<file path="src/rtl/cc_position_ctrl.sv">
// Position/blank mux controller: owns the one-hot player position, handles
// wrap-around moves and runs a tick-timed blink sequence after a hit.
module cc_position_ctrl #(
  parameter int POSCTRL_POSWIDTH   = 8,
  parameter int POSCTRL_BLINKDIV   = 4,
  parameter int POSCTRL_BLINKCOUNT = 3
) (
  input  logic                        CC_POSCTRL_CLOCK_50,
  input  logic                        CC_POSCTRL_RESET_InLow,
  input  logic                        CC_POSCTRL_tick_In,
  input  logic                        CC_POSCTRL_start_In,
  input  logic                        CC_POSCTRL_stop_In,
  input  logic                        CC_POSCTRL_left_In,
  input  logic                        CC_POSCTRL_right_In,
  input  logic                        CC_POSCTRL_hit_In,
  output logic                        CC_POSCTRL_select_Out,
  output logic [POSCTRL_POSWIDTH-1:0] CC_POSCTRL_ubicacion_OutBUS,
  output logic                        CC_POSCTRL_busy_Out,
  output logic                        CC_POSCTRL_done_Out
);

  localparam int W  = POSCTRL_POSWIDTH;
  localparam int TW = (POSCTRL_BLINKDIV > 1) ? $clog2(POSCTRL_BLINKDIV) : 1;
  localparam int HW = $clog2(2 * POSCTRL_BLINKCOUNT);
  localparam logic [TW-1:0] TICK_LAST = TW'(POSCTRL_BLINKDIV - 1);
  localparam logic [HW-1:0] HP_LAST   = HW'(2 * POSCTRL_BLINKCOUNT - 1);
  localparam logic [W-1:0]  POS_HOME  = {{(W-1){1'b0}}, 1'b1};

  typedef enum logic [1:0] {
    ST_IDLE  = 2'd0,
    ST_RUN   = 2'd1,
    ST_BLINK = 2'd2
  } state_t;

  state_t        state_q, state_d;
  logic [W-1:0]  pos_q, pos_d;
  logic          sel_q, sel_d;
  logic          busy_q, busy_d;
  logic          done_q, done_d;
  logic [TW-1:0] tick_cnt_q, tick_cnt_d;
  logic [HW-1:0] hp_q, hp_d;

  // Next-state, position, counters and registered output values.
  always_comb begin
    state_d    = state_q;
    pos_d      = pos_q;
    sel_d      = sel_q;
    busy_d     = busy_q;
    done_d     = 1'b0;
    tick_cnt_d = tick_cnt_q;
    hp_d       = hp_q;

    if (CC_POSCTRL_stop_In) begin
      state_d    = ST_IDLE;
      sel_d      = 1'b1;
      busy_d     = 1'b0;
      tick_cnt_d = '0;
      hp_d       = '0;
    end else begin
      case (state_q)
        ST_IDLE: begin
          sel_d  = 1'b1;
          busy_d = 1'b0;
          if (CC_POSCTRL_start_In) begin
            state_d = ST_RUN;
            pos_d   = POS_HOME;
            sel_d   = 1'b0;
          end else begin
            state_d = ST_IDLE;
          end
        end
        ST_RUN: begin
          sel_d  = 1'b0;
          busy_d = 1'b0;
          if (CC_POSCTRL_hit_In) begin
            state_d    = ST_BLINK;
            sel_d      = 1'b1;
            busy_d     = 1'b1;
            tick_cnt_d = '0;
            hp_d       = '0;
          end else if (CC_POSCTRL_left_In && !CC_POSCTRL_right_In) begin
            pos_d = {pos_q[W-2:0], pos_q[W-1]};
          end else if (CC_POSCTRL_right_In && !CC_POSCTRL_left_In) begin
            pos_d = {pos_q[0], pos_q[W-1:1]};
          end else begin
            pos_d = pos_q;
          end
        end
        ST_BLINK: begin
          busy_d = 1'b1;
          if (CC_POSCTRL_tick_In) begin
            if (tick_cnt_q == TICK_LAST) begin
              tick_cnt_d = '0;
              // The last half-period ends the sequence instead of wrapping hp.
              if (hp_q == HP_LAST) begin
                state_d = ST_RUN;
                sel_d   = 1'b0;
                busy_d  = 1'b0;
                done_d  = 1'b1;
                hp_d    = '0;
              end else begin
                hp_d  = hp_q + HW'(1);
                sel_d = ~hp_d[0];
              end
            end else begin
              tick_cnt_d = tick_cnt_q + TW'(1);
            end
          end else begin
            tick_cnt_d = tick_cnt_q;
          end
        end
        default: begin
          state_d    = ST_IDLE;
          pos_d      = POS_HOME;
          sel_d      = 1'b1;
          busy_d     = 1'b0;
          tick_cnt_d = '0;
          hp_d       = '0;
        end
      endcase
    end
  end

  // State and output registers with asynchronous reset.
  always_ff @(posedge CC_POSCTRL_CLOCK_50 or negedge CC_POSCTRL_RESET_InLow) begin
    if (!CC_POSCTRL_RESET_InLow) begin
      state_q    <= ST_IDLE;
      pos_q      <= POS_HOME;
      sel_q      <= 1'b1;
      busy_q     <= 1'b0;
      done_q     <= 1'b0;
      tick_cnt_q <= '0;
      hp_q       <= '0;
    end else begin
      state_q    <= state_d;
      pos_q      <= pos_d;
      sel_q      <= sel_d;
      busy_q     <= busy_d;
      done_q     <= done_d;
      tick_cnt_q <= tick_cnt_d;
      hp_q       <= hp_d;
    end
  end

  assign CC_POSCTRL_select_Out       = sel_q;
  assign CC_POSCTRL_ubicacion_OutBUS = pos_q;
  assign CC_POSCTRL_busy_Out         = busy_q;
  assign CC_POSCTRL_done_Out         = done_q;

endmodule

</file>
<file path="config.mk">
export PLATFORM = asap7
export DESIGN_NAME = cc_position_ctrl
export DESIGN_NICKNAME = d
export VERILOG_FILES = /design/src/rtl/cc_position_ctrl.sv
export SDC_FILE = /design/constraint.sdc
export NUM_CORES = 1
export LEC_CHECK = 0
export ABC_CLOCK_PERIOD_IN_PS = 390
export BUFFER_PORTS_ARGS = -buffer_cell BUFx4_ASAP7_75t_R
export CAP_MARGIN = 10
export CORE_ASPECT_RATIO = 1.5
export CORE_MARGIN = 1.5
export CORE_UTILIZATION = 61
export CORNER = TC
export CTS_BUF_LIST = BUFx16f_ASAP7_75t_R
export DETAILED_ROUTE_END_ITERATION = 12
export MAX_ROUTING_LAYER = M5
export PLACE_DENSITY_LB_ADDON = 0.1
export RECOVER_POWER = 25
export SYNTH_ARGS = -nofsm -noshare
export SYNTH_HDL_FRONTEND = slang
export SYNTH_SLANG_ARGS = --single-unit
</file>
<file path="constraint.sdc">
# times in ps, capacitances in fF
create_clock -name CC_POSCTRL_CLOCK_50 -period 390 [get_ports CC_POSCTRL_CLOCK_50]
set_input_delay 97.5 -clock CC_POSCTRL_CLOCK_50 [delete_from_list [all_inputs] [get_ports CC_POSCTRL_CLOCK_50]]
set_output_delay 97.5 -clock CC_POSCTRL_CLOCK_50 [all_outputs]
set_load 10 [all_outputs]
</file>
# ---- Word level (Yosys, flattened, before mapping)
# Cells that the tools add are included.
dict set report op_classes {
  reduce_logical 10
  muxes 40
  eq_ne 12
  n_bitwise 3
  n_addsub 2
}
# cell count
set op_table {}
lappend op_table {{$mux W8} 4}
lappend op_table {{$pmux W8 S3} 1}
lappend op_table {{$mux W2} 9}
lappend op_table {{$mux W1} 16}
lappend op_table {{$mux W3} 5}
lappend op_table {{$ne A3 B3 Y1 const B} 5}
lappend op_table {{$pmux W2 S3} 2}
lappend op_table {{$pmux W3 S3} 1}
lappend op_table {{$reduce_and A4 Y1} 2}
lappend op_table {{$ne A2 B2 Y1 const B} 3}
lappend op_table {{$reduce_and A5 Y1} 1}
lappend op_table {{$eq A2 B2 Y1 const B} 2}
lappend op_table {{$add A3 B1 Y3 const B} 1}
lappend op_table {{$eq A3 B3 Y1 const B} 1}
lappend op_table {{$not A1 Y1} 3}
lappend op_table {{$pmux W1 S3} 1}
lappend op_table {{$reduce_and A3 Y1} 1}
lappend op_table {{$add A2 B1 Y2 const B} 1}
lappend op_table {{$eq A2 B1 Y1 const B} 1}
lappend op_table {{$logic_and A1 B1 Y1} 2}
lappend op_table {{$logic_not A1 Y1} 2}
lappend op_table {{$logic_not A2 Y1} 1}
lappend op_table {{$pmux W1 S2} 1}
lappend op_table {{$reduce_and A2 Y1} 1}
dict set report word_totals {
  regBits 18
  elab_cells 74
  output_inout_bits 11
  in_bits 8
}

# ---- Longest topological paths before layout
# Gate-level depths: netlist of run 1.
dict set report logic_depth {
  word_depth 7
  mapped_depth 6
  mapped_depth_nobuf 4
}

# ---- Worst setup path after synthesis of run 1
# OpenSTA, ideal clock, no wires.
dict set report synth_path {
  kind {input to register}
  from {input CC_POSCTRL_left_In}
  to {register pos_q[0], in the netlist CC_POSCTRL_ubicacion_OutBUS[0]}
  slack_ps 117.0
  cell_stages 5
  setup_time_ps 20.1
  t_arrival_ps 252.9
  n_path_buf 1
  path_cell_list {BUFx6f XNOR2x1 OR4x2 NAND2x2 OA21x2}
}
dict set report synth_via {
  elab_chain_len 4
}
# element line_no
set synth_lines {}
lappend synth_lines {{start, declared} 13} ;# input logic CC_POSCTRL_left_In,
lappend synth_lines {{$logic_and A1 B1 Y1 or $logic_not A1 Y1 (tied branches)} {81, 83}}
lappend synth_lines {{$mux W8 or $logic_and A1 B1 Y1 (tied branches)} {81, 83}}
lappend synth_lines {{$mux W8 or $ne A3 B3 Y1 (tied branches)} --}
lappend synth_lines {{$pmux W8 S3 or $reduce_and A5 Y1 (tied branches)} --}
lappend synth_lines {{end signal, assigned} 136} ;# pos_q <= pos_d;
lappend synth_lines {{end, declared} 36} ;# logic [W-1:0] pos_q, pos_d;
# Several ways; a longest one is shown, not always the timed one. The select of a mux whose other input is x is not followed.
# A chain may end at the register's enable or synchronous reset.

# ---- Worst setup path in the final report of run 1
dict set report layout_path {
  from {register state_q[0]}
  to {register pos_q[4], in the netlist CC_POSCTRL_ubicacion_OutBUS[4]}
}
dict set report layout_via {
  elab_chain_len 3
}
# element line_no
set layout_lines {}
lappend layout_lines {{start, declared} 35} ;# state_t state_q, state_d;
lappend layout_lines {{start signal, assigned} 135} ;# state_q <= state_d;
lappend layout_lines {{$eq A2 B1 Y1, or another cell as far along} 60} ;# case (state_q)
lappend layout_lines {{$ne A3 B3 Y1 (no source line), or another cell as far along} --}
lappend layout_lines {{$reduce_and A5 Y1 (no source line)} --}
# Several ways; a longest one is shown, not always the timed one.

==> results of run 1 <==
## per-stage QoR
step | area (sq um) | hold slack, ps | power (W)
floorplan | 18.2 | 57.3 | 0.0000695
global placement | 20.6 | 61.7 | 0.0000764
detailed placement | 20.6 | 61.9 | 0.0000770
CTS | 21.6 | 61.8 | 0.000152
global route | 21.6 | 64.2 | 0.000156
finish | 21.6 | 62.3 | 0.000152
## cells in the mapped netlist
library cell and n:
OAI21x1 8, AND4x1 4, OR4x1 1, TIEHIx1 1, AND2x2 2, AO22x1 1, OA211x2 2, OR2x2 2
AO221x2 7, AND3x1 5, INVx1 21, OR3x1 12, NAND2x1 6, BUFx3 2, BUFx4f 1, XNOR2x1 1
OA21x2 4, AOI21x1 2, AO21x1 13, AO32x1 1, AOI211x1 2, OR4x2 1, OA31x2 1, NAND2x2 1
AO221x1 1, NOR2x1 5, BUFx6f 3, DFFASRHQNx1 18, AND5x1 1
## critical path, cell delays in order, from the launching register on
cell	delay (ps)
DFFASRHQNx1	90
INVx1	59
NAND2x1	37
AO221x2	47
OAI21x1	10
## how the worst min path moves through the flow
stage,end,cells after the start,startpoint
finish,CC_POSCTRL_ubicacion_OutBUS[1],1,CC_POSCTRL_ubicacion_OutBUS[1]
detailed placement,CC_POSCTRL_ubicacion_OutBUS[1],1,CC_POSCTRL_ubicacion_OutBUS[1]
global placement,CC_POSCTRL_ubicacion_OutBUS[7],1,CC_POSCTRL_ubicacion_OutBUS[7]
floorplan,CC_POSCTRL_ubicacion_OutBUS[1],1,CC_POSCTRL_ubicacion_OutBUS[1]
CTS,CC_POSCTRL_ubicacion_OutBUS[1],1,CC_POSCTRL_ubicacion_OutBUS[1]
global route,CC_POSCTRL_ubicacion_OutBUS[7],1,CC_POSCTRL_ubicacion_OutBUS[7]
## layout by cell type, fill, tap and decap left out, types with 3 or more instances in the layout
cell type    instances
AO221x2              7
AND4x1               4
OAI21x1              8
NOR2x1               5
BUFx4               17
AND3x1               5
DFFASRHQNx1         18
TIEHIx1             18
AO21x1              13
OA21x2               4
NAND2x1              6
BUFx16f              3
OR3x1               12
INVx1               21
## cell type report
class,instances,share of cell area
repair buffers,18,0.0837
tie cells,18,0.0365
well taps,46,0.0621
multi-input cells,83,0.412
clock buffers,3,0.0446
inverters,21,0.0425
flip-flops and latches,18,0.316
clock inverters,1,0.00270
## flip-flops by register name (all words and copies together), names as in the netlist
name and flops:
CC_POSCTRL_ubicacion_OutBUS 8, CC_POSCTRL_select_Out 1, CC_POSCTRL_busy_Out 1, CC_POSCTRL_done_Out 1
state_q 2, hp_q 3, tick_cnt_q 2
## routing by layer
layer / up-vias / global-route usage / part of all wire
M4: 17 / 0.0186 / 0.060
M6: 0 / - / 0
M3: 61 / 0.155 / 0.60
M2: 705 / 0.112 / 0.30
M5: 0 / 0.0174 / 0.033
M1: 502 / - / -
M7: - / - / 0
## cell families after synthesis
family	share of synthesized area
flip-flops	0.392
AND/OR/NAND/NOR	0.212
AO/OA/AOI/OAI	0.289
XOR/XNOR	0.0101
other	0.00251
buffers and inverters	0.0946
## power by group
part	internal [W]	switching [W]	leakage (nW)
Combinational	0.0000126	0.0000225	12.2
Sequential	0.0000375	0.00000387	2.68
Clock	0.0000539	0.0000218	1.59
==> reports/qor.yml, run 1 <==
area_growth_pct: 24.0
avgSynthCellArea_sq_um: 0.135
globalRouteTotalUtil: 0.0830
cp-startpoint: "state_q[0]"
core_sq_um: 26.8
start_util: 0.649
dpl.cell_count: 204
ctsResizeCount: 0
rrSetupSlack_ps: 124
synth.top_cells.by_area: "DFFASRHQNx1 39%, AO21x1 6.5%, AO221x2 6.4%"
vias: 1285
clockBufferDepth: 2
netlist-cell-type-count: 29
hold_violations: 0
fillCellCount: 136
power_density_nw_per_um2: 7050
cp.required_ps: 404
htreeDepth: 1
grt_pass1_vias: 1278
numCtsBuffers: 3
wl_per_cell_um: 1.62
fmax_mhz: 3760
root_buffer: "BUFx16f"
crit_fanout: 11
place_ws_ps: 93.0
overflow: 0
r2r-end: "CC_POSCTRL_ubicacion_OutBUS[4]"
yosys.area.top_type_share: 0.392
postLayoutCoreUtil: 0.805
crit_end: "CC_POSCTRL_ubicacion_OutBUS[4]"
grt_max_degree: 19
crit_type: "flop to flop"
endpoint_kind: "flop"
finalSetupViolCount: 0
outcome: "complete, no violations"
rsz0062_at_grt: "false"
worst_pin_slew_ps: 95.1
dieArea_sq_um: 70.2
drtPass1Iterations: 4
wl_m2_um: 101
syn-instance-count: 129
leakage_nw: 16.5
cts_tree: "built"
hp-class: "flop to flop"
drc: 0
slew_headroom: 0.703
rows: 23
drt_wl_total_um: 336
detail-route-antenna-nets: 0
final.setup.tns_ps: 0
yosysWarnings: 1
multiInputGateArea_sq_um: 8.89
drt_iter0_markers: 26
clk_latency_ps: 36
viasPerCell: 6.18
fin_crit_sh: 0.682
ir_drop_mv: 4.67
gp_congestion: 0.586
regArea_sq_um: 6.82
timing.rr.start: "state_q[0]"
critPathLaunchType: "flop"
wl_m4_um: 20
reg2reg_depth: 4
ctsHoldBuffers: 0
nets: 171
slew_viol_final: 0
m3_length_um: 203
hpwl_um: 281
fin_cells: 208
ys_seq_elements: 18
synth_top_area_cell: "DFFASRHQNx1"
fin_skew_ps: 1.61
grt_pass1_wl_um: 565
fin_ws_ps: 124
cts_sinks: 18
syn-cell-area_sq_um: 17.4
yosysSeqAreaShare: 0.392
layout-drive-gt1-share: 0.259
path_clk_slew_ps: 10
antenna_cells: 0
cp.arrival_ps: 280
period_needed_ps: 266
die_h_um: 9.54
cts_setup_buffers: 0
die_w_um: 7.36
ioPinCount: 19
maxCapViolCount: 0
numPortBuffers: 18
No activity file was read; power rests on OpenSTA's default activity.
==> run 2: changes to the inputs <==
--- a/config.mk
+++ b/config.mk
@@ -5,12 +5,12 @@
 export SDC_FILE = /design/constraint.sdc
 export NUM_CORES = 1
 export LEC_CHECK = 0
-export ABC_CLOCK_PERIOD_IN_PS = 390
+export ABC_CLOCK_PERIOD_IN_PS = 250
 export BUFFER_PORTS_ARGS = -buffer_cell BUFx4_ASAP7_75t_R
 export CAP_MARGIN = 10
 export CORE_ASPECT_RATIO = 1.5
 export CORE_MARGIN = 1.5
-export CORE_UTILIZATION = 61
+export CORE_UTILIZATION = 57
 export CORNER = TC
 export CTS_BUF_LIST = BUFx16f_ASAP7_75t_R
 export DETAILED_ROUTE_END_ITERATION = 12
==> constraint.sdc (replaced) <==
# times in ps, capacitances in fF
create_clock -name CC_POSCTRL_CLOCK_50 -period 250 [get_ports CC_POSCTRL_CLOCK_50]
set_input_delay 62.5 -clock CC_POSCTRL_CLOCK_50 [delete_from_list [all_inputs] [get_ports CC_POSCTRL_CLOCK_50]]
set_output_delay 62.5 -clock CC_POSCTRL_CLOCK_50 [all_outputs]
set_load 10 [all_outputs]
==> run 2 against run 1 <==
- design area increased by 4.1%
- register-to-register slack got worse by 110 ps
- hold slack got worse by 25 ps
- clock skew shrank 0.11 ps
- clock power grew 57%
- non-clock buffer count grew 8
- utilization is 3.1 points lower
- sequential power is 53% higher
- critical path depth unchanged
- critical path type unchanged
- largest cell class unchanged
==> reports/qor.yml, run 2 (synthesis gave the netlist of run 1 again) <==
outcome: "complete, no violations"
rsz0062_at_grt: "false"
crit_fanout: 8  # -3
cp.arrival_ps: 270  # -10 ps
worst_pin_slew_ps: 85.0  # -10.1 ps
critPathLaunchType: "flop"
ctsResizeCount: 0  # unchanged
nets: 179  # +4.7%
maxCapViolCount: 0  # unchanged
antenna_cells: 0  # unchanged
drt_iter0_markers: 52  # +100%
die_w_um: 7.51  # +2.1%
drc: 0  # unchanged
globalRouteTotalUtil: 0.0817  # -0.00134
hp-class: "input pin to asynchronous set/reset pin"
largest_reg_flops: 8  # unchanged
grt_pass1_wl_um: 609  # +7.8%
fillCellCount: 158  # +16%
cts_setup_buffers: 0  # unchanged
cp_num_buf_inv: 1  # unchanged
clk_latency_ps: 36  # about the same
hpwl_um: 280  # -0.53%
crit_chain: "BUFx3 > OA211x2 > OR3x1 > AO32x1"
cpMaxStageDelayCell: "DFFASRHQNx1"
crit_type: "flop to flop"
fin_crit_sh: 0.963  # +0.281
gp_congestion: 0.582  # -0.63%
drtPass1Iterations: 3  # -1
ctsHoldBuffers: 0  # unchanged
ir_drop_mv: 5.09  # +9.1%
fmax_mhz: 4150  # +10%
wl_per_cell_um: 1.68  # +3.9%
finalSetupViolCount: 0  # unchanged
final_common_cell: "INVx1"
vias: 1378  # +7.2%
grt_pass1_vias: 1283  # +0.39%
layout-drive-gt1-share: 0.294  # +0.0349
critical-path-top-delay-family: "flip-flops"
cts_sinks: 18  # unchanged
final_cell_mix: "21 x INVx1, 18 x DFFASRHQNx1, 18 x TIEHIx1, 17 x BUFx4, 13 x AO21x1"
leakage_nw: 17.8  # +8.4%
overflow: 0  # unchanged
drt_wl_total_um: 366  # +8.9%
core_sq_um: 29.0  # +8.3%
max_stage_delay_ps: 82  # -8 ps
htreeDepth: 1  # unchanged
ioPinCount: 19  # unchanged
period_needed_ps: 241  # -25.2 ps
start_util: 0.599  # -0.0495
slew_viol_final: 0  # unchanged
path_clk_slew_ps: 10  # about the same
power_density_nw_per_um2: 10800  # +54%
dieArea_sq_um: 73.4  # +4.5%
slew_headroom: 0.734  # +0.0314
dpl.cell_count: 214  # +4.9%
root_buffer: "BUFx16f"
fin_skew_ps: 1.51  # -0.106 ps
rows: 24  # +4.3%
viasPerCell: 6.32  # +2.3%
clockBufferDepth: 2  # unchanged
hold_violations: 0  # unchanged
final.setup.tns_ps: 0  # unchanged
area_growth_pct: 29.1
endpoint_kind: "flop"
postLayoutCoreUtil: 0.774  # -0.0313
numCtsBuffers: 3  # unchanged
numPortBuffers: 18  # unchanged
grt_max_degree: 19  # unchanged
die_h_um: 9.77  # +2.4%
detail-route-antenna-nets: 0  # unchanged
cts_tree: "built"
fin_cells: 218  # +4.8%
cp.required_ps: 280  # -125 ps
==> run 2: changes by cell type in the layout (fill, tap and decap cells not counted) <==
cell | previous run | this run
BUFx6f | 0 | 2
BUFx3 | 0 | 6
==> run 2: per-stage QoR <==
stage               hold WS (ps)  setup WS, ps  cell area [sq um]  power (W)
floorplan                   35.8          12.0               18.2   0.000108
global placement            61.2          4.88               21.5   0.000124
detailed placement          61.3          2.76               21.5   0.000125
CTS                         34.7          11.0               22.5   0.000243
global route                38.7          3.39               22.5   0.000248
finish                      37.4          9.26               22.5   0.000243
==> run 2: worst paths after layout <==
path                                                        from                              to  slack (ps)  cells past startpoint
min in group CC_POSCTRL_CLOCK_50              CC_POSCTRL_stop_In                      state_q[1]          50                      2
hold reg to reg                   CC_POSCTRL_ubicacion_OutBUS[1]  CC_POSCTRL_ubicacion_OutBUS[1]          63                      1
hold / removal                            CC_POSCTRL_RESET_InLow                      state_q[1]          37                      1
max in group asynchronous                 CC_POSCTRL_RESET_InLow  CC_POSCTRL_ubicacion_OutBUS[0]         169                      1
setup / recovery                                      state_q[0]                         hp_q[2]           9                      4
setup reg to reg                                      state_q[0]                         hp_q[2]           9                      4
==> run 2: area by class of cell <==
| class | count | area (sq um) | share of cell area |
|---|---|---|---|
| Inverter | 21 | 0.919 | 0.0409 |
| Sequential cell | 18 | 6.82 | 0.304 |
| Timing Repair Buffer | 26 | 2.62 | 0.117 |
| Multi-Input combinational cell | 83 | 8.89 | 0.396 |
| Clock inverter | 1 | 0.0583 | 0.00260 |
| Tie cell | 18 | 0.787 | 0.0350 |
| Clock buffer | 3 | 0.962 | 0.0428 |
| Tap cell | 48 | 1.40 | 0.0623 |
==> run 2: per-layer routing <==
metal,track usage,routed length [um],vias up,share of wire
M7,-,0,-,0
M6,-,0,0,0
M5,0.0258,15,0,0.041
M4,0.0144,17,16,0.046
M3,0.148,217,68,0.59
M2,0.112,115,776,0.31
M1,-,-,518,-
==> run 2: power by group <==
part,internal [W],switching [W]
clock,0.0000840,0.0000345
sequential,0.0000585,0.00000476
combinational,0.0000234,0.0000379
